This design was run with a modified .lib file in place of the original IHP SG13G2 PDK's. Gate delays, capacitances and power were changed (see the excerpt below), so these are not the results of the original IHP SG13G2. The PDK's .lef, .gds and wire RC files are unchanged.

$ cat config.mk
export PLATFORM = ihp-sg13g2
export DESIGN_NAME = if_fetch_stage
export DESIGN_NICKNAME = d
export VERILOG_FILES = /design/src/rtl/if_fetch_stage.sv
export SDC_FILE = /design/constraint.sdc
export NUM_CORES = 1
export LEC_CHECK = 0
export ABC_AREA = 1
export BUFFER_PORTS_ARGS = -buffer_cell sg13g2_buf_2
export CORE_AREA = 18 18 201 204
export CTS_BUF_LIST = sg13g2_buf_16
export CTS_CLUSTER_SIZE = 8
export DETAILED_ROUTE_END_ITERATION = 10
export DIE_AREA = 0 0 219 222
export GPL_TIMING_DRIVEN = 0
export LIB_FILES = /design/modified/sg13g2_stdcell_typ_1p20V_25C.lib
export PLACE_DENSITY = 0.78
export SETUP_SLACK_MARGIN = 0.3
export SYNTH_ARGS = -nofsm -noshare
export SYNTH_HDL_FRONTEND = slang
export SYNTH_SLANG_ARGS = --single-unit
$ cat constraint.sdc
create_clock -name clock -period 1.5 [get_ports clock]
set_clock_uncertainty 0.05 [all_clocks]
set_input_delay 0.075 -clock clock [delete_from_list [all_inputs] [get_ports clock]]
set_output_delay 0.075 -clock clock [all_outputs]
set_load 0.03 [all_outputs]
$ cat src/rtl/if_fetch_stage.sv
// if_fetch_stage: instruction fetch and IF/ID pipeline register for the 5-stage MIPS core.
// Fetches via a req/ready handshake, holds IF/ID under stall with a one-entry skid buffer,
// and redirects on the ID-stage taken-branch decision. A redirect that lands while a fetch
// is still outstanding is parked until the old response drains.
// Optional build macro IF_FETCH_PERF_EN adds perf_fetched / perf_flushed counters.
module if_fetch_stage #(
  parameter logic [31:0] RESET_PC = 32'h0000_0000
) (
  input  logic        clock,
  input  logic        reset_n,
  input  logic        stall,
  input  logic        takebranch,
  input  logic [31:0] branch_target,
  output logic [31:0] imem_addr,
  output logic        imem_req,
  input  logic [31:0] imem_rdata,
  input  logic        imem_ready,
  output logic [31:0] ifid_ir,
  output logic [31:0] ifid_pc4,
  output logic        ifid_valid
`ifdef IF_FETCH_PERF_EN
  ,
  output logic [31:0] perf_fetched,
  output logic [31:0] perf_flushed
`endif
);

  typedef enum logic [1:0] {StFetch, StHold, StDrain} state_e;

  state_e      state_q, state_d;
  logic [31:0] pc_q, pc_d;
  logic [31:0] redir_q, redir_d;
  logic [31:0] skid_ir_q, skid_ir_d;
  logic [31:0] skid_pc4_q, skid_pc4_d;
  logic [31:0] ifid_ir_q, ifid_ir_d;
  logic [31:0] ifid_pc4_q, ifid_pc4_d;
  logic        ifid_valid_q, ifid_valid_d;
  logic [31:0] pc_plus4;
  logic        honour;

  // A branch decision is only meaningful when ID is not held by the hazard unit.
  assign honour   = takebranch && !stall;
  assign pc_plus4 = pc_q + 32'd4;

  // State register: FSM plus PC, redirect, skid and IF/ID datapath.
  always_ff @(posedge clock or negedge reset_n) begin
    if (!reset_n) begin
      state_q      <= StFetch;
      pc_q         <= RESET_PC;
      redir_q      <= 32'h0;
      skid_ir_q    <= 32'h0;
      skid_pc4_q   <= 32'h0;
      ifid_ir_q    <= 32'h0;
      ifid_pc4_q   <= 32'h0;
      ifid_valid_q <= 1'b0;
    end else begin
      state_q      <= state_d;
      pc_q         <= pc_d;
      redir_q      <= redir_d;
      skid_ir_q    <= skid_ir_d;
      skid_pc4_q   <= skid_pc4_d;
      ifid_ir_q    <= ifid_ir_d;
      ifid_pc4_q   <= ifid_pc4_d;
      ifid_valid_q <= ifid_valid_d;
    end
  end

  // Next-state logic; a honoured branch overrides every other transition.
  always_comb begin
    state_d      = state_q;
    pc_d         = pc_q;
    redir_d      = redir_q;
    skid_ir_d    = skid_ir_q;
    skid_pc4_d   = skid_pc4_q;
    ifid_ir_d    = ifid_ir_q;
    ifid_pc4_d   = ifid_pc4_q;
    ifid_valid_d = ifid_valid_q;
    if (honour) begin
      // Skid contents become dead simply by leaving StHold.
      ifid_valid_d = 1'b0;
      if (state_q != StHold && !imem_ready) begin
        redir_d = branch_target;
        state_d = StDrain;
      end else begin
        pc_d    = branch_target;
        state_d = StFetch;
      end
    end else begin
      unique case (state_q)
        StFetch: begin
          if (imem_ready) begin
            pc_d = pc_plus4;
            if (stall) begin
              skid_ir_d  = imem_rdata;
              skid_pc4_d = pc_plus4;
              state_d    = StHold;
            end else begin
              ifid_ir_d    = imem_rdata;
              ifid_pc4_d   = pc_plus4;
              ifid_valid_d = 1'b1;
            end
          end else if (!stall) begin
            ifid_valid_d = 1'b0;
          end
        end
        StHold: begin
          if (!stall) begin
            ifid_ir_d    = skid_ir_q;
            ifid_pc4_d   = skid_pc4_q;
            ifid_valid_d = 1'b1;
            state_d      = StFetch;
          end
        end
        StDrain: begin
          // Response to the abandoned fetch is dropped on the floor.
          if (imem_ready) begin
            pc_d    = redir_q;
            state_d = StFetch;
          end
        end
        default: state_d = StFetch;
      endcase
    end
  end

  // Output logic: request whenever not parked on a full skid buffer.
  always_comb begin
    imem_req   = (state_q != StHold);
    imem_addr  = pc_q;
    ifid_ir    = ifid_ir_q;
    ifid_pc4   = ifid_pc4_q;
    ifid_valid = ifid_valid_q;
  end

`ifdef IF_FETCH_PERF_EN
  logic fetch_inc;

  // Counts instructions entering IF/ID as live: direct from memory or out of the skid.
  assign fetch_inc = !honour && !stall &&
                     ((state_q == StFetch && imem_ready) || state_q == StHold);

  // Performance counters, free-running and wrapping.
  always_ff @(posedge clock or negedge reset_n) begin
    if (!reset_n) begin
      perf_fetched <= 32'h0;
      perf_flushed <= 32'h0;
    end else begin
      if (fetch_inc) perf_fetched <= perf_fetched + 32'd1;
      if (honour)    perf_flushed <= perf_flushed + 32'd1;
    end
  end
`endif

endmodule

$ cat ihp-sg13g2_excerpts/config.mk
# From ihp-sg13g2/config.mk (excerpt)
# The design's config.mk overrides what is set with ?=.
export DONT_USE_CELLS += \
sg13g2_lgcp_1 \
sg13g2_sighold \
sg13g2_slgcp_1 \
sg13g2_dfrbp_2
export CORE_MARGIN ?= 17.5
export PLACE_DENSITY ?= 0.65
export MIN_ROUTING_LAYER    ?= Metal2
export MAX_ROUTING_LAYER    ?= Metal5
$ cat ihp-sg13g2_excerpts/tech.lef
# From ihp-sg13g2/lef/sg13g2_tech.lef (excerpt)
LAYER Metal1
  TYPE ROUTING ;
  DIRECTION HORIZONTAL ;
  PITCH 0.42 ;
  WIDTH 0.16 ;
END Metal1
LAYER Metal2
  TYPE ROUTING ;
  DIRECTION VERTICAL ;
  PITCH 0.48 ;
  WIDTH 0.20 ;
END Metal2
LAYER Metal3
  TYPE ROUTING ;
  DIRECTION HORIZONTAL ;
  PITCH 0.42 ;
  WIDTH 0.20 ;
END Metal3
LAYER Metal4
  TYPE ROUTING ;
  DIRECTION VERTICAL ;
  PITCH 0.48 ;
  WIDTH 0.20 ;
END Metal4
LAYER Metal5
  TYPE ROUTING ;
  DIRECTION HORIZONTAL ;
  PITCH 0.42 ;
  WIDTH 0.20 ;
END Metal5
# From ihp-sg13g2/lef/sg13g2_stdcell.lef (excerpt)
SITE CoreSite
  CLASS CORE ;
  SIZE 0.48 BY 3.78 ;
END CoreSite
$ cat ihp-sg13g2_excerpts/setRC.tcl
# From ihp-sg13g2/setRC.tcl (excerpt)
# Resistance in kohm and capacitance in pF, per um of wire. Final timing uses extracted values instead.
set_layer_rc -layer Metal2 -resistance 2.53519E-03 -capacitance 1.69121E-04
set_layer_rc -layer Metal3 -resistance 1.54329E-03 -capacitance 1.82832E-04
set_layer_rc -layer Metal4 -resistance 6.31424E-04 -capacitance 1.66454E-04
set_layer_rc -layer Metal5 -resistance 6.84051E-04 -capacitance 8.57431E-05
set_wire_rc -signal -resistance 2.07259E-03 -capacitance 1.73072E-04
set_wire_rc -clock -resistance 2.48603E-03 -capacitance 1.44812E-04
$ cat ihp-sg13g2_excerpts/modified/cells.lib
/* modified .lib: these are not the original PDK's values */
/* An excerpt, not the whole library; the values are the modified ones that the flow read. Cells:
   for some kinds of gate, the type with the most total area after synthesis of the first run. Some
   cells of the worst setup path after synthesis of the first run are included. Delay tables are
   given for some arcs of that path, cut to the rows and columns near its slews and loads. The other
   tables are samples, cut to their first index points. Other cells, attributes and tables are
   omitted. */
/* /design/modified/sg13g2_stdcell_typ_1p20V_25C.lib (modified) */
library (sg13g2_stdcell_typ_1p20V_25C) {
  delay_model : table_lookup;
  capacitive_load_unit (1,pf);
  leakage_power_unit : "1pW";
  time_unit : "1ns";
  voltage_unit : "1V";
  nom_voltage : 1.2;
  power_lut_template (POWER_7x7ds1) {
    variable_1 : input_transition_time;
    variable_2 : total_output_net_capacitance;
  }
  lu_table_template (TIMING_DELAY_7x7ds1) {
    variable_1 : input_net_transition;
    variable_2 : total_output_net_capacitance;
  }
  power_lut_template (passive_POWER_7x1ds1) {
    variable_1 : input_transition_time;
  }
  cell (sg13g2_a221oi_1) {
    area : 14.5152;
    cell_leakage_power : 236.784;
    pin (Y) {
      direction : "output";
      function : "!((A1*A2)+(B1*B2)+C1)";
      timing () {
        related_pin : "A1";
        timing_sense : negative_unate;
        timing_type : combinational;
        cell_rise (TIMING_DELAY_7x7ds1) {
          index_1 ("0.0186, 0.0966, 0.174");
          index_2 ("0.001, 0.0234, 0.039");
          values ( \
            "0.126012, 0.362673, 0.525007", \
            "0.159462, 0.398604, 0.561341", \
            "0.182677, 0.425689, 0.588772" \
          );
        }
      }
    }
    pin (A1) {
      direction : "input";
      capacitance : 0.00305555;
      rise_capacitance : 0.00302949;
      fall_capacitance : 0.00308161;
    }
    pin (A2) {
      direction : "input";
      capacitance : 0.00309254;
      rise_capacitance : 0.00314228;
      fall_capacitance : 0.00304282;
    }
    pin (B1) {
      direction : "input";
      capacitance : 0.00301227;
      rise_capacitance : 0.0030037;
      fall_capacitance : 0.00302084;
    }
    pin (B2) {
      direction : "input";
      capacitance : 0.00311121;
      rise_capacitance : 0.00317781;
      fall_capacitance : 0.00304462;
    }
    pin (C1) {
      direction : "input";
      capacitance : 0.00294158;
      rise_capacitance : 0.00302137;
      fall_capacitance : 0.00286178;
    }
  }
  cell (sg13g2_and2_1) {
    area : 9.072;
    cell_leakage_power : 172.013;
    pin (X) {
      direction : "output";
      function : "(A*B)";
      timing () {
        related_pin : "A";
        timing_sense : positive_unate;
        timing_type : combinational;
        cell_rise (TIMING_DELAY_7x7ds1) {
          index_1 ("0.0186, 0.0966");
          index_2 ("0.001, 0.0234");
          values ( \
            "0.051712, 0.105364", \
            "0.07682, 0.131231" \
          );
        }
      }
    }
    pin (A) {
      direction : "input";
      capacitance : 0.0020849;
      rise_capacitance : 0.00208638;
      fall_capacitance : 0.00208341;
    }
    pin (B) {
      direction : "input";
      capacitance : 0.00207962;
      rise_capacitance : 0.00212339;
      fall_capacitance : 0.00203585;
    }
  }
  cell (sg13g2_buf_1) {
    area : 7.2576;
    cell_leakage_power : 184.229;
    pin (X) {
      direction : "output";
      function : "A";
    }
    pin (A) {
      direction : "input";
      capacitance : 0.00174281;
      rise_capacitance : 0.0017654;
      fall_capacitance : 0.00172022;
    }
  }
  cell (sg13g2_buf_4) {
    area : 14.5152;
    pin (X) {
      direction : "output";
      function : "A";
      timing () {
        related_pin : "A";
        timing_sense : positive_unate;
        timing_type : combinational;
        cell_fall (TIMING_DELAY_7x7ds1) {
          index_1 ("0.0186, 0.0966");
          index_2 ("0.001, 0.0936, 0.156");
          values ( \
            "0.0680646, 0.138044, 0.176644", \
            "0.108831, 0.17991, 0.218681" \
          );
        }
      }
    }
    pin (A) {
      direction : "input";
      capacitance : 0.00285066;
      rise_capacitance : 0.00297158;
      fall_capacitance : 0.00272973;
    }
  }
  cell (sg13g2_dfrbpq_1) {
    area : 48.9888;
    cell_leakage_power : 964.875;
    pin (Q) {
      direction : "output";
      function : "IQ";
      timing () {
        related_pin : "CLK";
        timing_sense : non_unate;
        timing_type : rising_edge;
        cell_rise (TIMING_DELAY_7x7ds1) {
          index_1 ("0.0186, 0.0966");
          index_2 ("0.0234, 0.039, 0.0648");
          values ( \
            "0.150658, 0.180113, 0.228985", \
            "0.176597, 0.206131, 0.254759" \
          );
        }
      }
    }
    pin (CLK) {
      direction : "input";
      capacitance : 0.0026035;
      rise_capacitance : 0.00279119;
      fall_capacitance : 0.00238453;
      internal_power () {
        rise_power (passive_POWER_7x1ds1) {
          index_1 ("0.0186, 0.0966");
          values ( \
            "0.0111573, 0.0107671" \
          );
        }
      }
    }
    pin (D) {
      direction : "input";
      capacitance : 0.00133444;
      rise_capacitance : 0.00132496;
      fall_capacitance : 0.00134394;
    }
    pin (RESET_B) {
      direction : "input";
      capacitance : 0.00478146;
      rise_capacitance : 0.00479079;
      fall_capacitance : 0.00477368;
    }
    ff (IQ,IQN) {
      clear : "RESET_B'";
      clocked_on : "CLK";
      next_state : "D";
    }
  }
  cell (sg13g2_inv_1) {
    area : 5.4432;
    cell_leakage_power : 67.4134;
    pin (Y) {
      direction : "output";
      function : "!(A)";
    }
    pin (A) {
      direction : "input";
      capacitance : 0.00289612;
      rise_capacitance : 0.00294839;
      fall_capacitance : 0.00284387;
    }
  }
  cell (sg13g2_inv_2) {
    area : 7.2576;
    pin (Y) {
      direction : "output";
      function : "!(A)";
      timing () {
        related_pin : "A";
        timing_sense : negative_unate;
        timing_type : combinational;
        cell_rise (TIMING_DELAY_7x7ds1) {
          index_1 ("0.0186, 0.0966");
          index_2 ("0.001, 0.0468");
          values ( \
            "0.0175242, 0.0826161", \
            "0.0329902, 0.124182" \
          );
        }
      }
    }
    pin (A) {
      direction : "input";
      capacitance : 0.00573163;
      rise_capacitance : 0.00583416;
      fall_capacitance : 0.00562908;
    }
  }
  cell (sg13g2_mux2_1) {
    area : 18.144;
    cell_leakage_power : 394.142;
    pin (X) {
      direction : "output";
      function : "(!S*A0)+(S*A1)";
      timing () {
        related_pin : "A0";
        timing_sense : positive_unate;
        timing_type : combinational;
        cell_rise (TIMING_DELAY_7x7ds1) {
          index_1 ("0.0186, 0.0966");
          index_2 ("0.001, 0.0234");
          values ( \
            "0.0528785, 0.100146", \
            "0.0766482, 0.124138" \
          );
        }
      }
    }
    pin (A0) {
      direction : "input";
      capacitance : 0.00255811;
      rise_capacitance : 0.00259717;
      fall_capacitance : 0.00251903;
    }
    pin (A1) {
      direction : "input";
      capacitance : 0.00265384;
      rise_capacitance : 0.00269275;
      fall_capacitance : 0.00261493;
    }
    pin (S) {
      direction : "input";
      capacitance : 0.00464629;
      rise_capacitance : 0.00468886;
      fall_capacitance : 0.00460371;
    }
  }
  cell (sg13g2_nand2_1) {
    area : 7.2576;
    cell_leakage_power : 125.118;
    pin (Y) {
      direction : "output";
      function : "!(A*B)";
      internal_power () {
        related_pin : "B";
        rise_power (POWER_7x7ds1) {
          index_1 ("0.0186, 0.0966");
          index_2 ("0.001, 0.0234");
          values ( \
            "0.00163043, 0.00175375", \
            "0.00150292, 0.00163996" \
          );
        }
      }
    }
    pin (A) {
      direction : "input";
      capacitance : 0.00216445;
      rise_capacitance : 0.00219573;
      fall_capacitance : 0.00213317;
    }
    pin (B) {
      direction : "input";
      capacitance : 0.00223359;
      rise_capacitance : 0.00232202;
      fall_capacitance : 0.00214515;
    }
  }
  cell (sg13g2_nand3_1) {
    area : 9.072;
    pin (Y) {
      direction : "output";
      function : "!(A*B*C)";
      timing () {
        related_pin : "A";
        timing_sense : negative_unate;
        timing_type : combinational;
        cell_fall (TIMING_DELAY_7x7ds1) {
          index_1 ("0.0186, 0.0966");
          index_2 ("0.001, 0.0234");
          values ( \
            "0.03119, 0.127973", \
            "0.0492886, 0.154128" \
          );
        }
      }
    }
    pin (A) {
      direction : "input";
      capacitance : 0.00215983;
      rise_capacitance : 0.0021868;
      fall_capacitance : 0.00213285;
    }
    pin (B) {
      direction : "input";
      capacitance : 0.00225712;
      rise_capacitance : 0.00233618;
      fall_capacitance : 0.00217805;
    }
    pin (C) {
      direction : "input";
      capacitance : 0.00223438;
      rise_capacitance : 0.00232519;
      fall_capacitance : 0.00214357;
    }
  }
  cell (sg13g2_nand4_1) {
    area : 10.8864;
    pin (Y) {
      direction : "output";
      function : "!(A*B*C*D)";
      timing () {
        related_pin : "A";
        timing_sense : negative_unate;
        timing_type : combinational;
        cell_fall (TIMING_DELAY_7x7ds1) {
          index_1 ("0.0186, 0.0966, 0.174");
          index_2 ("0.001, 0.0234, 0.039");
          values ( \
            "0.040571, 0.167709, 0.254688", \
            "0.0591315, 0.191346, 0.27865", \
            "0.0722091, 0.214949, 0.302803" \
          );
        }
      }
    }
    pin (A) {
      direction : "input";
      capacitance : 0.00215327;
      rise_capacitance : 0.00217685;
      fall_capacitance : 0.00212969;
    }
    pin (B) {
      direction : "input";
      capacitance : 0.00225775;
      rise_capacitance : 0.00233023;
      fall_capacitance : 0.00218527;
    }
    pin (C) {
      direction : "input";
      capacitance : 0.0022718;
      rise_capacitance : 0.00235381;
      fall_capacitance : 0.00218979;
    }
    pin (D) {
      direction : "input";
      capacitance : 0.00224951;
      rise_capacitance : 0.00234095;
      fall_capacitance : 0.00215806;
    }
  }
  cell (sg13g2_nor2b_1) {
    area : 9.072;
    cell_leakage_power : 160.217;
    pin (Y) {
      direction : "output";
      function : "!(A+!B_N)";
    }
    pin (A) {
      direction : "input";
      capacitance : 0.00301118;
      rise_capacitance : 0.0030873;
      fall_capacitance : 0.00293507;
    }
    pin (B_N) {
      direction : "input";
      capacitance : 0.00233391;
      rise_capacitance : 0.00236501;
      fall_capacitance : 0.00230281;
    }
  }
  cell (sg13g2_nor2b_2) {
    area : 12.7008;
    pin (Y) {
      direction : "output";
      function : "!(A+!B_N)";
      timing () {
        related_pin : "A";
        timing_sense : negative_unate;
        timing_type : combinational;
        cell_rise (TIMING_DELAY_7x7ds1) {
          index_1 ("0.0186, 0.0966, 0.174, 0.3294");
          index_2 ("0.001, 0.0468");
          values ( \
            "0.0264208, 0.143549", \
            "0.0441226, 0.173929", \
            "0.0530648, 0.202807", \
            "0.0654902, 0.252551" \
          );
        }
      }
    }
    pin (A) {
      direction : "input";
      capacitance : 0.0058418;
      rise_capacitance : 0.00600282;
      fall_capacitance : 0.00568079;
    }
    pin (B_N) {
      direction : "input";
      capacitance : 0.00276088;
      rise_capacitance : 0.00280677;
      fall_capacitance : 0.002715;
    }
  }
  cell (sg13g2_o21ai_1) {
    area : 9.072;
    cell_leakage_power : 135.505;
    pin (Y) {
      direction : "output";
      function : "!((A1+A2)*B1)";
      timing () {
        related_pin : "A1";
        timing_sense : negative_unate;
        timing_type : combinational;
        cell_rise (TIMING_DELAY_7x7ds1) {
          index_1 ("0.0186, 0.0966");
          index_2 ("0.001, 0.0234, 0.039");
          values ( \
            "0.0695152, 0.232572, 0.344223", \
            "0.0991622, 0.266273, 0.378219" \
          );
        }
      }
      internal_power () {
        related_pin : "B1";
        rise_power (POWER_7x7ds1) {
          index_1 ("0.0186, 0.0966");
          index_2 ("0.001, 0.0234, 0.039");
          values ( \
            "0.001519, 0.00197964, 0.0019728", \
            "0.00138144, 0.00176794, 0.00180289" \
          );
        }
      }
    }
    pin (A1) {
      direction : "input";
      capacitance : 0.00350641;
      rise_capacitance : 0.00360275;
      fall_capacitance : 0.00341008;
    }
    pin (A2) {
      direction : "input";
      capacitance : 0.00347422;
      rise_capacitance : 0.00366864;
      fall_capacitance : 0.00327981;
    }
    pin (B1) {
      direction : "input";
      capacitance : 0.00333802;
      rise_capacitance : 0.0034316;
      fall_capacitance : 0.00324443;
    }
  }
  cell (sg13g2_xnor2_1) {
    area : 14.5152;
    cell_leakage_power : 294.098;
    pin (Y) {
      direction : "output";
      function : "!(A^B)";
      timing () {
        related_pin : "A";
        timing_sense : non_unate;
        timing_type : combinational;
        cell_rise (TIMING_DELAY_7x7ds1) {
          index_1 ("0.0186, 0.0966, 0.174");
          index_2 ("0.001, 0.0234, 0.039");
          values ( \
            "0.055484, 0.190143, 0.281874", \
            "0.0835766, 0.222955, 0.315057", \
            "0.101028, 0.251294, 0.344192" \
          );
        }
      }
    }
    pin (A) {
      direction : "input";
      capacitance : 0.00466609;
      rise_capacitance : 0.00469363;
      fall_capacitance : 0.00463854;
    }
    pin (B) {
      direction : "input";
      capacitance : 0.0042233;
      rise_capacitance : 0.00424098;
      fall_capacitance : 0.00420562;
    }
  }
}
# results with the modified .lib
# Word-level counts from Yosys, hierarchy flattened
# Cells that the tools add are included.
# Widths: inputs -> output; s select.
dict set report totals {
  inputBits 69
  output_inout_bits 98
  word_cells 61
  reg_bits 195
}
dict set report classes {
  n_bitwise 1
  reduce_logical 14
  eq_ne 12
  add_sub_neg 1
  muxes 25
}
# cell n
set op_table {}
lappend op_table {{$mux 32} 10}
lappend op_table {{$pmux 32 s2} 3}
lappend op_table {{$add 32x3->32 const B} 1}
lappend op_table {{$mux 2} 6}
lappend op_table {{$ne 3x3->1 const B} 4}
lappend op_table {{$reduce_and 4->1} 3}
lappend op_table {{$ne 2x2->1 const B} 4}
lappend op_table {{$pmux 2 s3} 1}
lappend op_table {{$reduce_bool 3->1} 2}
lappend op_table {{$reduce_and 5->1} 1}
lappend op_table {{$mux 1} 4}
lappend op_table {{$ne 4x4->1 const B} 1}
lappend op_table {{$reduce_and 2->1} 2}
lappend op_table {{$eq 2x1->1 const B} 1}
lappend op_table {{$eq 2x2->1 const B} 1}
lappend op_table {{$logic_and 1x1->1} 2}
lappend op_table {{$logic_not 1->1} 2}
lappend op_table {{$logic_not 2->1} 1}
lappend op_table {{$ne 2x1->1 const B} 1}
lappend op_table {{$pmux 1 s2} 1}
lappend op_table {{$reduce_bool 2->1} 1}
lappend op_table {{$not 1->1} 1}

# Longest topological paths before layout
# Gate-level depths: netlist of the first run.
dict set report depth {
  word_depth 4
  ltp_mapped 20
  ltp_nobuf 19
}

# Worst setup path before layout of the first run
# No wires, ideal clock.
dict set report synth_timing {
  kind {reg2reg}
  startpoint {reg pc_q[2], in the netlist imem_addr[2]}
  endpoint {reg pc_q[29], in the netlist imem_addr[29]}
  path_buffers 2
  required_time_ns 1.373
  setup_time_ns 0.077
  slack_ns -0.157
  t_arrival_ns 1.530
  path_stages_with_launch 21
  period_less_slack_ns 1.657
  path_cell_list {dfrbpq_1 > buf_8 > nand3_1 > nor2b_2 > nand4_1 > nor2b_2 > nand4_1 > nor2_2 > nand4_1 > buf_4 > nor2_2 > nand4_1 > nor2b_2 > nand4_1 > nor2b_2 > nand3_1 > nand2_2 > nand3_1 > nand2_1 > nand2_2 > inv_2}
}
dict set report synth_between {
  elab_chain_cells 4
}
# element line
set synth_lines {}
lappend synth_lines {{from (decl)} 31} ;# logic [31:0] pc_q, pc_d;
lappend synth_lines {{from (signal assigned)} 58} ;# pc_q <= pc_d;
lappend synth_lines {{$add 32x3->32} 43} ;# assign pc_plus4 = pc_q + 32'd4;
lappend synth_lines {{$mux 32} 91} ;# if (imem_ready) begin
lappend synth_lines {{$pmux 32 s2} 89} ;# unique case (state_q)
lappend synth_lines {{$mux 32} 78} ;# if (honour) begin
# Every way passes these cells. The select of a mux whose other input is x is not followed.
# A chain may end at the register's enable or synchronous reset.

# Final worst setup path of the first run
dict set report layout_timing {
  startpoint {reg pc_q[2], in the netlist imem_addr[2]}
  endpoint {reg skid_pc4_q[26]}
}
dict set report layout_between {
  elab_chain_cells 1
}
# element line
set layout_lines {}
lappend layout_lines {{$add 32x3->32} 43}
lappend layout_lines {{to (signal assigned)} 61} ;# skid_pc4_q <= skid_pc4_d;
lappend layout_lines {{to (decl)} 34} ;# logic [31:0] skid_pc4_q, skid_pc4_d;
# Every way passes these cells.

# Cells and area after synthesis of the first run, for the excerpt's cell types
# lib_cell n area_um2
set synth_cell_usage {}
lappend synth_cell_usage {dfrbpq_1 195 9552.8}
lappend synth_cell_usage {o21ai_1 176 1596.7}
lappend synth_cell_usage {nand2_1 181 1313.6}
lappend synth_cell_usage {mux2_1 68 1233.8}
lappend synth_cell_usage {inv_1 144 783.8}
lappend synth_cell_usage {buf_1 57 413.7}
lappend synth_cell_usage {a221oi_1 26 377.4}
lappend synth_cell_usage {nand4_1 16 174.2}
lappend synth_cell_usage {xnor2_1 11 159.7}
lappend synth_cell_usage {nand3_1 16 145.2}
lappend synth_cell_usage {nor2b_1 9 81.6}
lappend synth_cell_usage {buf_4 4 58.1}
lappend synth_cell_usage {nor2b_2 4 50.8}
lappend synth_cell_usage {and2_1 4 36.3}
lappend synth_cell_usage {inv_2 1 7.3}
lappend synth_cell_usage {{other types (11)} 81 906.7}
lappend synth_cell_usage {total 993 16891.6}

# Cell delays on the worst setup path before layout of the first run
# No wires, ideal clock.
dict set report synth_path_start {
  kind {reg2reg}
  launch_clock_arrival_ns 0.0000
}
# lib_cell pins edges input_slew_ns fanout load_pF arc_delay_ns t_out_ns
set synth_arcs {}
lappend synth_arcs {dfrbpq_1 CLK->Q rise->rise 0.0000 2 0.0367 0.1696 0.1696}
lappend synth_arcs {buf_8 A->X rise->rise 0.1064 6 0.0194 0.1135 0.2830}
lappend synth_arcs {nand3_1 A->Y rise->fall 0.0298 2 0.0099 0.0726 0.3557}
lappend synth_arcs {nor2b_2 A->Y fall->rise 0.0805 3 0.0087 0.0618 0.4175}
lappend synth_arcs {nand4_1 A->Y rise->fall 0.0553 3 0.0119 0.1125 0.5300}
lappend synth_arcs {nor2b_2 A->Y fall->rise 0.1204 3 0.0087 0.0697 0.5997}
lappend synth_arcs {nand4_1 A->Y rise->fall 0.0607 3 0.0098 0.1016 0.7013}
lappend synth_arcs {nor2_2 B->Y fall->rise 0.1051 3 0.0082 0.0685 0.7698}
lappend synth_arcs {nand4_1 A->Y rise->fall 0.0569 1 0.0027 0.0597 0.8295}
lappend synth_arcs {buf_4 A->X fall->fall 0.0565 4 0.0127 0.0968 0.9263}
lappend synth_arcs {nor2_2 B->Y fall->rise 0.0285 3 0.0095 0.0518 0.9781}
lappend synth_arcs {nand4_1 A->Y rise->fall 0.0515 2 0.0099 0.0997 1.0778}
lappend synth_arcs {nor2b_2 A->Y fall->rise 0.1072 3 0.0087 0.0676 1.1454}
lappend synth_arcs {nand4_1 A->Y rise->fall 0.0590 2 0.0099 0.1017 1.2471}
lappend synth_arcs {nor2b_2 A->Y fall->rise 0.1053 4 0.0087 0.0674 1.3145}
lappend synth_arcs {nand3_1 A->Y rise->fall 0.0589 3 0.0084 0.0741 1.3886}
lappend synth_arcs {nand2_2 A->Y fall->rise 0.0697 3 0.0066 0.0302 1.4188}
lappend synth_arcs {nand3_1 A->Y rise->fall 0.0238 1 0.0021 0.0373 1.4562}
lappend synth_arcs {nand2_1 A->Y fall->rise 0.0324 1 0.0043 0.0258 1.4820}
lappend synth_arcs {nand2_2 A->Y rise->fall 0.0294 1 0.0056 0.0292 1.5112}
lappend synth_arcs {inv_2 A->Y fall->rise 0.0223 1 0.0013 0.0187 1.5299}
dict set report synth_path_end {
  t_arrival_ns 1.5299
  required_time_ns 1.3733
  slack_ns -0.1566
}

# results with the modified .lib
==> results of run 1 <==
==> power groups by stage <==
stage                     logic, mW  registers [mW]  clock network, mW
after floorplan                1.99            11.1                  0
after global placement         4.37            10.3                  0
after detailed placement       4.57            10.3                  0
after CTS                      4.95            10.3               5.24
after global routing           5.91            10.5               5.49
final                          5.50            10.4               5.27
==> area by class of cell <==
type / instances / share of cell area
Inverter: 145 / 0.0336
Sequential cell: 195 / 0.386
Clock buffer: 49 / 0.0897
Timing Repair Buffer: 444 / 0.200
Multi-Input combinational cell: 584 / 0.246
Clock inverter: 3 / 0.000659
Buffer: 69 / 0.0441
==> cells in the mapped netlist <==
cell and n:
sg13g2_buf_4 4, sg13g2_nor2_2 2, sg13g2_nand2_2 3, sg13g2_xor2_1 6, sg13g2_a21oi_1 28, sg13g2_buf_1 57, sg13g2_nand3b_1 1, sg13g2_nor4_1 1
sg13g2_nand2_1 181, sg13g2_o21ai_1 176, sg13g2_nor2b_1 9, sg13g2_xnor2_1 11, sg13g2_mux2_1 68, sg13g2_dfrbpq_1 195, sg13g2_nor2_1 8, sg13g2_inv_1 144
sg13g2_a221oi_1 26, sg13g2_nand3_1 16, sg13g2_nor2b_2 4, sg13g2_nand4_1 16, sg13g2_and2_1 4, sg13g2_a22oi_1 13, sg13g2_buf_8 8, sg13g2_inv_2 1
sg13g2_nor3_1 1, sg13g2_nand2b_1 10
==> worst max-delay path: cells and delay by family (launching register included) <==
kind,cells,cell delay (ns)
AO/OA/AOI/OAI,1,0.05
XOR/XNOR,1,0.24
flip-flops,1,0.13
AND/OR/NAND/NOR,12,0.98
buffers and inverters,4,0.45
==> path summary, 6_finish.rpt <==
check | endpoint | slack (ns) | cells past startpoint
min in group asynchronous | redir_q[6]$_DFFE_PN0P_ | 0.26 | 3
hold / removal | ifid_valid$_DFFE_PN0P_ | 0.07 | 4
setup reg to reg | skid_pc4_q[26]$_DFFE_PN0P_ | -0.50 | 18
setup / recovery | skid_pc4_q[26]$_DFFE_PN0P_ | -0.50 | 18
hold reg to reg | ifid_pc4[26]$_DFFE_PN0P_ | 0.14 | 2
max in group asynchronous | skid_pc4_q[24]$_DFFE_PN0P_ | 0.35 | 6
==> metrics by stage <==
step                      TNS [ns]  hold slack [ns]  utilization  total power, mW
after global routing        -30.30           0.0682        0.749             21.9
after detailed placement    -29.95            0.139        0.575             14.9
after floorplan              -1.39           0.0910            -             13.1
final                       -21.63           0.0677        0.749             21.1
after global placement     -217.75            0.133        0.556             14.7
after CTS                    -8.57           0.0134        0.709             20.5
==> kinds of logic after synthesis <==
family / share of synthesized area
AO/OA/AOI/OAI: 0.140
XOR/XNOR: 0.0146
buffers and inverters: 0.0859
flip-flops: 0.566
multiplexers: 0.0730
AND/OR/NAND/NOR: 0.121
==> what timing repair did <==
item | in CTS | in global routing
pin swaps | 31 | 48
endpoints found under the setup margin | 194 | 201
setup buffers | 71 | 53
resized for setup | 130 | 147
hold endpoints to repair | 104 | 0
hold buffers | 66 | 0
==> metal layers <==
layer	up-vias	track usage	routed length (um)
Metal1	4441	-	-
Metal2	4554	0.317	24500
Metal3	645	0.173	19500
Metal4	2	0.0173	5710
Metal5	-	0	12
==> flip-flops by register name, summed over array words and instances, names as in the netlist <==
signal and count:
ifid_pc4 32, redir_q 32, skid_pc4_q 32, ifid_ir 32
state_q 2, imem_addr 32, ifid_valid 1, skid_ir_q 32
==> Flow_metrics.wiki, run 1 <==
{| class="wikitable"
! Metric !! Value
|-
| Status || finished with violations
|-
| Violated checks || max-fanout violations, negative setup slack
|-
| Clock buffer count from CTS || 49
|-
| Critical path data arrival time || 2.14 ns
|-
| Maximum buffer depth of the clock tree || 3
|-
| Type of the worst min-delay path || in -> reg
|-
| Gate count after technology mapping || 993
|-
| Maximum fanout along the worst path || 3
|-
| Leakage power || 1180 nW
|-
| Power spent charging and discharging nets || 5.84 mW
|-
| Clock latency reported for the late side of the worst-skew pair || 0.30 ns
|-
| Cell with the largest stage delay on the worst path || sg13g2_xnor2_1
|-
| Placement Rows || 48
|-
| Final Critical Period || 2.00 ns
|-
| Total cell area at the placement stage || 0.0190 mm2
|-
| Combinational cell fraction of total power || 0.260
|-
| Initial antenna violation count || 0
|-
| Average wire per cell in the routed design || 33.4 um
|-
| Vias/cell || 6.48
|-
| Crit path from || imem_addr[2]$_DFFE_PN0P_
|-
| Fraction of layout cells with a size suffix above 1 || 0.282
|-
| Count of routing violations after the opening detailed-route iteration || 818
|-
| Number of top-level pins || 167
|-
| Clock sink count || 195
|-
| Count of buffers from port buffering || 165
|-
| Critical path class || reg -> reg
|-
| Max IR drop VDD || 19900 uV
|-
| Transition time of the tightest slew-check pin || 0.309 ns
|-
| Wire length of the first global-routing pass || 67.1 mm
|-
| Most Frequent Cell on Critical Path || sg13g2_nand4_1
|-
| Number of global-route vias before repair || 8989
|-
| Number of iterations in the first detailed-routing pass || 5
|-
| Fin nets || 1557
|-
| Max-slew headroom at the worst pin || 0.877
|-
| Synthesized flop and latch total || 195
|-
| Required time reported for the critical path endpoint || 1.65 ns
|-
| Cell chosen for the clock root || sg13g2_buf_16
|-
| Routed Antenna Nets || 0
|-
| H-tree levels || 5
|-
| Post-Synthesis Mean Instance Area || 17.0 um2
|-
| Number of different library cells in the post-synthesis netlist || 26
|-
| Overall track demand over capacity in global routing || 0.122
|-
| Number of nets in the synthesized netlist || 1062
|-
| Final Hold Vio Count || 0
|-
| Post-Synthesis Cell Area || 0.0169 mm2
|-
| Layout overhead on the synthesized area || 46.7%
|-
| Reg2reg start || imem_addr[2]$_DFFE_PN0P_
|-
| Area of the multi-input gates || 0.00610 mm2
|-
| Layout fillers || 1212
|-
| Number of warnings issued by yosys || 1
|-
| Critical-path cell list || buf_8, nand3_1, nor2b_2, nand4_1, buf_2, nor2b_2, nand4_1, nor2_2, nand4_1, buf_4, nor2_2, nand4_1, nor2b_2, nand4_1, xnor2_1, buf_1, nand2_1, o21ai_1
|-
| Total setup violations reported at the end of the flow || 62
|-
| Placed cell count || 1246
|-
| Net switching fraction of the power || 0.276
|-
| Maximum clock frequency || 501 MHz
|-
| Final antenna diode count || 0
|-
| DRC viols || 0
|-
| Critical path launch point type || register
|-
| Clock slew at the register clock pins of the worst setup and hold paths || 0.03 ns
|-
| Endpoint type of the worst setup path || register
|-
| Initial standard-cell utilization of the core || 0.510
|-
| Pins over their fanout limit || 1
|-
| Clock power frac || 0.249
|-
| Cell area after layout || 0.0248 mm2
|-
| Top area cells in the synthesized netlist || sg13g2_dfrbpq_1 57%, sg13g2_o21ai_1 9.5%, sg13g2_nand2_1 7.8%
|-
| Global placer's final weighted congestion || 0.516
|-
| Half-perimeter wire length after placement || 31.3 mm
|-
| Crit path setup slack, layout || -0.496 ns
|-
| TritonCTS clock tree || done
|-
| Detailed-route via count || 9642
|-
| Worst hold path startpoint || stall
|-
| Post-placement setup slack || -0.477 ns
|-
| P per Cell Area || 854 mW/mm2
|-
| Width of the die || 219 um
|-
| Sequential fraction of design power || 0.491
|-
| Post-route insts no fill || 1489
|-
| Register area share after synthesis || 0.566
|-
| Most area-hungry cell type in the Yosys netlist || sg13g2_dfrbpq_1
|-
| Area occupied by registers || 0.00956 mm2
|-
| Remaining global-route overflow || 0
|-
| Int Pwr || 15.3 mW
|-
| Max Cap Violations || 0
|-
| Max-slew violation total from the final report || 0
|-
| Largest stage delay, worst path || 0.24 ns
|-
| Highest-count cells in the layout ignoring fill and taps || 216 x sg13g2_buf_2, 193 x sg13g2_dfrbpq_1, 176 x sg13g2_o21ai_1
|-
| Die Span Y || 222 um
|-
| Total length of routed wires || 49.7 mm
|-
| Total core area || 0.0331 mm2
|-
| Fraction of post-synthesis cell area in the top cell type by area || 0.566
|-
| Total die area || 0.0486 mm2
|-
| Most common library cell in the layout ignoring fill and taps || sg13g2_buf_2
|-
| Setup repair after global routing missed its margin || true
|-
| Share of the clock period used by the worst path || 1.33
|-
| Maximum number of pins on one net before global-route repair || 17
|-
| Number of well taps || 0
|}
Power figures use the tool's default switching activity.
==> run 2: changes to the inputs <==
CORE_AREA = 18 18 257 260   (was 18 18 201 204)
DIE_AREA = 0 0 275 278   (was 0 0 219 222)
PLACE_DENSITY = 0.53   (was 0.78)
# results with the modified .lib
==> Flow_metrics.wiki, run 2 (synthesis results as in run 1) <==
{| class="wikitable"
! Metric !! Value
|-
| Status || finished with violations
|-
| Violated checks || max-fanout violations, negative setup slack
|-
| Crit path setup slack, layout || -0.363 ns
|-
| Endpoint type of the worst setup path || register
|-
| Max-slew violation total from the final report || 0
|-
| Leakage power || 3010 nW
|-
| Count of buffers from port buffering || 165
|-
| P per Cell Area || 835 mW/mm2
|-
| Routed Antenna Nets || 0
|-
| DRC viols || 0
|-
| Detailed-route via count || 8621
|-
| Die Span Y || 278 um
|-
| Layout overhead on the synthesized area || 49.1%
|-
| Fin nets || 1577
|-
| Vias/cell || 5.71
|-
| Routed length on Metal2 || 24.8 mm
|-
| Number of top-level pins || 167
|-
| Half-perimeter wire length after placement || 34.5 mm
|-
| Cell chosen for the clock root || sg13g2_buf_16
|-
| Crit path from || imem_addr[2]$_DFFE_PN0P_
|-
| Global placer's final weighted congestion || 0.513
|-
| Average wire per cell in the routed design || 30.6 um
|-
| H-tree levels || 5
|-
| Setup repair after global routing missed its margin || true
|-
| Total die area || 0.0765 mm2
|-
| Final Hold Vio Count || 0
|-
| Clock sink count || 195
|-
| Wire length of the first global-routing pass || 66.5 mm
|-
| Type of the worst min-delay path || in -> reg
|-
| Number of global-route vias before repair || 8946
|-
| Worst hold path startpoint || stall
|-
| Share of the clock period used by the worst path || 1.24
|-
| Placement Rows || 63
|-
| Sum of Metal3 wire segment lengths after detailed routing || 20.6 mm
|-
| Required time reported for the critical path endpoint || 1.66 ns
|-
| Clock buffer count from CTS || 49
|-
| Clock latency reported for the late side of the worst-skew pair || 0.29 ns
|-
| Total design power || 21.0 mW
|-
| Max IR drop VDD || 38800 uV
|-
| Transition time of the tightest slew-check pin || 0.310 ns
|-
| Overall track demand over capacity in global routing || 0.0769
|-
| Total setup violations reported at the end of the flow || 67
|-
| Final Critical Period || 1.86 ns
|-
| Smallest hold slack || 0.0407 ns
|-
| Critical path class || reg -> reg
|-
| Width of the die || 275 um
|-
| Total core area || 0.0568 mm2
|-
| Most common library cell in the layout ignoring fill and taps || sg13g2_buf_2
|-
| Count of routing violations after the opening detailed-route iteration || 379
|-
| Total Metal4 wirelength after detailed routing || 759 um
|-
| Post-placement setup slack || -0.527 ns
|-
| Maximum fanout along the worst path || 4
|-
| Cell area after layout || 0.0252 mm2
|-
| Maximum clock frequency || 537 MHz
|-
| Number of iterations in the first detailed-routing pass || 4
|-
| Initial standard-cell utilization of the core || 0.297
|-
| Max-slew headroom at the worst pin || 0.876
|-
| Maximum buffer depth of the clock tree || 3
|-
| Final antenna diode count || 0
|-
| Remaining global-route overflow || 0
|-
| Total length of routed wires || 46.2 mm
|-
| Initial antenna violation count || 0
|-
| Fraction of layout cells with a size suffix above 1 || 0.274
|-
| Total cell area at the placement stage || 0.0190 mm2
|-
| Max Cap Violations || 0
|-
| Placed cell count || 1246
|-
| Critical path launch point type || register
|-
| Pins over their fanout limit || 1
|-
| TritonCTS clock tree || done
|-
| Number of well taps || 0
|-
| Highest-count cells in the layout ignoring fill and taps || 204 x sg13g2_buf_2, 193 x sg13g2_dfrbpq_1, 180 x sg13g2_buf_1
|-
| Reg2reg start || imem_addr[2]$_DFFE_PN0P_
|-
| Critical path data arrival time || 2.02 ns
|-
| Post-route insts no fill || 1510
|-
| Clock slew at the register clock pins of the worst setup and hold paths || 0.02 ns
|-
| Maximum number of pins on one net before global-route repair || 17
|}
run 2: cell count changes in the layout (fill, tap and decap cells not counted), moves of 5 or more:
cell | before | now
sg13g2_buf_2 | 216 | 204
sg13g2_buf_16 | 65 | 70
sg13g2_buf_8 | 34 | 42
sg13g2_buf_1 | 158 | 180
run 2: final timing paths:
| kind | end | slack [ns] | depth (start not counted) |
|---|---|---|---|
| worst max register to register | imem_addr[12]$_DFFE_PN0P_ | -0.36 | 23 |
| worst min register to register | ifid_pc4[28]$_DFFE_PN0P_ | 0.14 | 2 |
| worst min-delay path | ifid_valid$_DFFE_PN0P_ | 0.04 | 4 |
| min in group asynchronous | redir_q[17]$_DFFE_PN0P_ | 0.22 | 2 |
| max in group asynchronous | skid_ir_q[21]$_DFFE_PN0P_ | 0.55 | 5 |
| worst max-delay path | imem_addr[12]$_DFFE_PN0P_ | -0.36 | 23 |
run 2: area by class of cell:
type / instances / area, um2
timing repair buffer: 464 / 5370
fill: 3330 / 31600
buffer: 69 / 1100
clock buffer: 49 / 2220
inverter: 145 / 833
multi-input combinational: 584 / 6080
sequential: 195 / 9560
clock inverter: 4 / 21.8
run 2: critical path: stages (launching register included):
cell and delay [ns]:
sg13g2_dfrbpq_2 0.13, sg13g2_buf_16 0.07, sg13g2_nand2_2 0.03, sg13g2_nor2b_2 0.04
sg13g2_nand4_1 0.11, sg13g2_nor2b_1 0.08, sg13g2_nand4_1 0.09, sg13g2_buf_1 0.10
sg13g2_buf_2 0.08, sg13g2_buf_1 0.07, sg13g2_buf_1 0.08, sg13g2_buf_1 0.07
sg13g2_buf_1 0.07, sg13g2_buf_1 0.08, sg13g2_buf_2 0.09, sg13g2_buf_1 0.07
sg13g2_buf_1 0.07, sg13g2_buf_1 0.07, sg13g2_nand2b_1 0.02, sg13g2_and2_2 0.09
sg13g2_inv_2 0.03, sg13g2_o21ai_1 0.09, sg13g2_o21ai_1 0.07, sg13g2_inv_1 0.03
run 2: metrics by stage:
step,util,setup TNS (ns)
after floorplan,-,-1.39
after global placement,0.324,-255.77
after detailed placement,0.335,-32.24
after CTS,0.416,-10.93
after global routing,0.443,-28.00
final,0.443,-17.39
run 2: power by group:
group          internal, mW  total (mW)  switching, mW
Combinational          2.24        5.47           3.22
Clock                  3.56        5.28           1.72
Sequential             9.63        10.3          0.643
run 2: layer usage:
layer | vias up | part of all wire | global-route usage
Metal2 | 4029 | 0.54 | 0.188
Metal1 | 4475 | - | -
Metal5 | - | 0 | 0
Metal3 | 117 | 0.45 | 0.126
Metal4 | 0 | 0.016 | 0
run 2: timing repair:
action                                  in CTS  in global routing
pin swaps                                   25                 42
resized for setup                          131                153
hold buffers                                66                  0
endpoints found under the hold margin      108                  0
setup buffers                               92                 53
endpoints found under the setup margin     183                163
==> run 3: changes to the inputs <==
RECOVER_POWER = 50   (was unset)
# results with the modified .lib
==> Flow_metrics.wiki, run 3 (synthesis results as in run 1) <==
{| class="wikitable"
! Metric !! Value
|-
| Crit path setup slack, layout || -0.373 ns
|-
| Reg2reg start || imem_addr[2]$_DFFE_PN0P_
|-
| Cell chosen for the clock root || sg13g2_buf_16
|-
| Vias/cell || 5.70
|-
| Share of the clock period used by the worst path || 1.25
|-
| Max-slew headroom at the worst pin || 0.882
|-
| Detailed-route via count || 8604
|-
| Layout fillers || 3368
|-
| Number of global-route vias before repair || 8946
|-
| Endpoint type of the worst setup path || register
|-
| Clock sink count || 195
|-
| Count of cells along the worst hold path || 4
|-
| Initial antenna violation count || 0
|-
| Maximum number of pins on one net before global-route repair || 17
|-
| Die Span Y || 278 um
|-
| Transition time of the tightest slew-check pin || 0.297 ns
|-
| Maximum clock frequency || 534 MHz
|-
| Total length of routed wires || 46.2 mm
|-
| Max Cap Violations || 0
|-
| Maximum buffer depth of the clock tree || 3
|-
| Critical path class || reg -> reg
|-
| Total setup violations reported at the end of the flow || 68
|-
| Post-Route Setup TNS || -18.14 ns
|-
| Required time reported for the critical path endpoint || 1.66 ns
|-
| Initial standard-cell utilization of the core || 0.297
|-
| Count of routing violations after the opening detailed-route iteration || 348
|-
| Fraction of layout cells with a size suffix above 1 || 0.213
|-
| Pins over their fanout limit || 1
|-
| Final Hold Vio Count || 0
|-
| DRC viols || 0
|-
| Layout overhead on the synthesized area || 48.1%
|-
| Critical path launch point type || register
|-
| Maximum fanout along the worst path || 4
|-
| Endpoint of the worst register-to-register path || imem_addr[12]$_DFFE_PN0P_
|-
| Type of the worst min-delay path || in -> reg
|-
| Final antenna diode count || 0
|-
| Remaining global-route overflow || 0
|-
| Crit path from || imem_addr[2]$_DFFE_PN0P_
|-
| Total die area || 0.0765 mm2
|-
| Highest-count cells in the layout ignoring fill and taps || 272 x sg13g2_buf_1, 193 x sg13g2_dfrbpq_1, 176 x sg13g2_o21ai_1
|-
| Number of top-level pins || 167
|-
| Count of buffers from port buffering || 165
|-
| Width of the die || 275 um
|-
| Violated checks || max-fanout violations, negative setup slack
|-
| Critical path data arrival time || 2.04 ns
|-
| Fin nets || 1577
|-
| Average wire per cell in the routed design || 30.6 um
|-
| Leakage power || 3010 nW
|-
| Total core area || 0.0568 mm2
|-
| Post-layout utilization of the core || 0.440
|-
| Placement Rows || 63
|-
| Overall track demand over capacity in global routing || 0.0769
|-
| Number of iterations in the first detailed-routing pass || 4
|-
| Most common library cell in the layout ignoring fill and taps || sg13g2_buf_1
|-
| Status || finished with violations
|-
| H-tree levels || 5
|-
| Setup repair after global routing missed its margin || true
|-
| Final Critical Period || 1.87 ns
|-
| Slack of the worst reg-to-reg path || -0.37 ns
|-
| Worst Hold Path EP || ifid_valid$_DFFE_PN0P_
|-
| Worst hold path startpoint || stall
|-
| Clock buffer count from CTS || 49
|-
| Wire length of the first global-routing pass || 66.5 mm
|-
| TritonCTS clock tree || done
|-
| Half-perimeter wire length after placement || 34.5 mm
|-
| Clock slew at the register clock pins of the worst setup and hold paths || 0.02 ns
|-
| Max IR drop VDD || 40500 uV
|-
| Clock latency reported for the late side of the worst-skew pair || 0.29 ns
|-
| Max-slew violation total from the final report || 0
|-
| Total design power || 20.8 mW
|-
| Post-placement setup slack || -0.527 ns
|-
| Global placer's final weighted congestion || 0.513
|-
| Routed Antenna Nets || 0
|-
| Number of well taps || 0
|-
| P per Cell Area || 833 mW/mm2
|-
| Number of cells traversed by the worst register-to-register path || 23
|}
## run 3: layer usage
| metal | global-route usage | vias to the layer above | wire length [um] |
|---|---|---|---|
| Metal5 | 0 | - | 0 |
| Metal4 | 0 | 0 | 855 |
| Metal3 | 0.126 | 141 | 20600 |
| Metal2 | 0.188 | 3986 | 24700 |
| Metal1 | - | 4477 | - |
## run 3: how the worst max path moves through the flow
stage | endpoint | slack (ns) | depth (start not counted)
2_1_floorplan | imem_addr[29]$_DFFE_PN0P_ | -0.11 | 20
3_3_place_gp | redir_q[16]$_DFFE_PN0P_ | -1.34 | 1
3_5_place_dp | skid_pc4_q[3]$_DFFE_PN0P_ | -0.53 | 10
4_1_cts | ifid_pc4[26]$_DFFE_PN0P_ | -0.28 | 17
5_1_grt | imem_addr[12]$_DFFE_PN0P_ | -0.56 | 23
6_report | imem_addr[12]$_DFFE_PN0P_ | -0.37 | 23
## run 3: worst max-delay path: stages, from the launching register on
cell	delay, ns
sg13g2_dfrbpq_2	0.13
sg13g2_buf_16	0.07
sg13g2_nand2_2	0.03
sg13g2_nor2b_2	0.04
sg13g2_nand4_1	0.11
sg13g2_nor2b_1	0.09
sg13g2_nand4_1	0.09
sg13g2_buf_1	0.10
sg13g2_buf_2	0.08
sg13g2_buf_1	0.07
sg13g2_buf_1	0.08
sg13g2_buf_1	0.07
sg13g2_buf_1	0.07
sg13g2_buf_1	0.07
sg13g2_buf_2	0.08
sg13g2_buf_1	0.07
sg13g2_buf_1	0.07
sg13g2_buf_1	0.07
sg13g2_nand2b_1	0.02
sg13g2_and2_2	0.09
sg13g2_inv_2	0.03
sg13g2_o21ai_1	0.09
sg13g2_o21ai_1	0.07
sg13g2_inv_1	0.03
## run 3: layout make-up
| type | instances | area [um2] | area share |
|---|---|---|---|
| timing repair buffer | 464 | 5200 | 0.208 |
| clock buffer | 49 | 2220 | 0.0889 |
| multi-input combinational | 584 | 6080 | 0.243 |
| inverter | 145 | 833 | 0.0333 |
| clock inverter | 4 | 21.8 | 0.000870 |
| sequential | 195 | 9560 | 0.382 |
| buffer | 69 | 1100 | 0.0441 |
## run 3: repair_timing
item                       CTS  global route
hold buffers                66             0
setup endpoints to repair  183           163
setup buffers               92            53
hold endpoints to repair   108             0
pin swaps                   25            42
resized for setup          131           153
## run 3: through the flow
step                cell area (um2)  hold slack, ns  std cells
finish                        25000          0.0413       1510
detailed placement            19000           0.135       1246
global placement              18400           0.134       1158
CTS                           23600         0.00757       1457
floorplan                     16900          0.0910        993
global route                  25000          0.0328       1510
## run 3: power breakdown
part	internal (mW)	switching [mW]
Sequential	9.63	0.630
Clock	3.56	1.73
Combinational	2.09	3.21
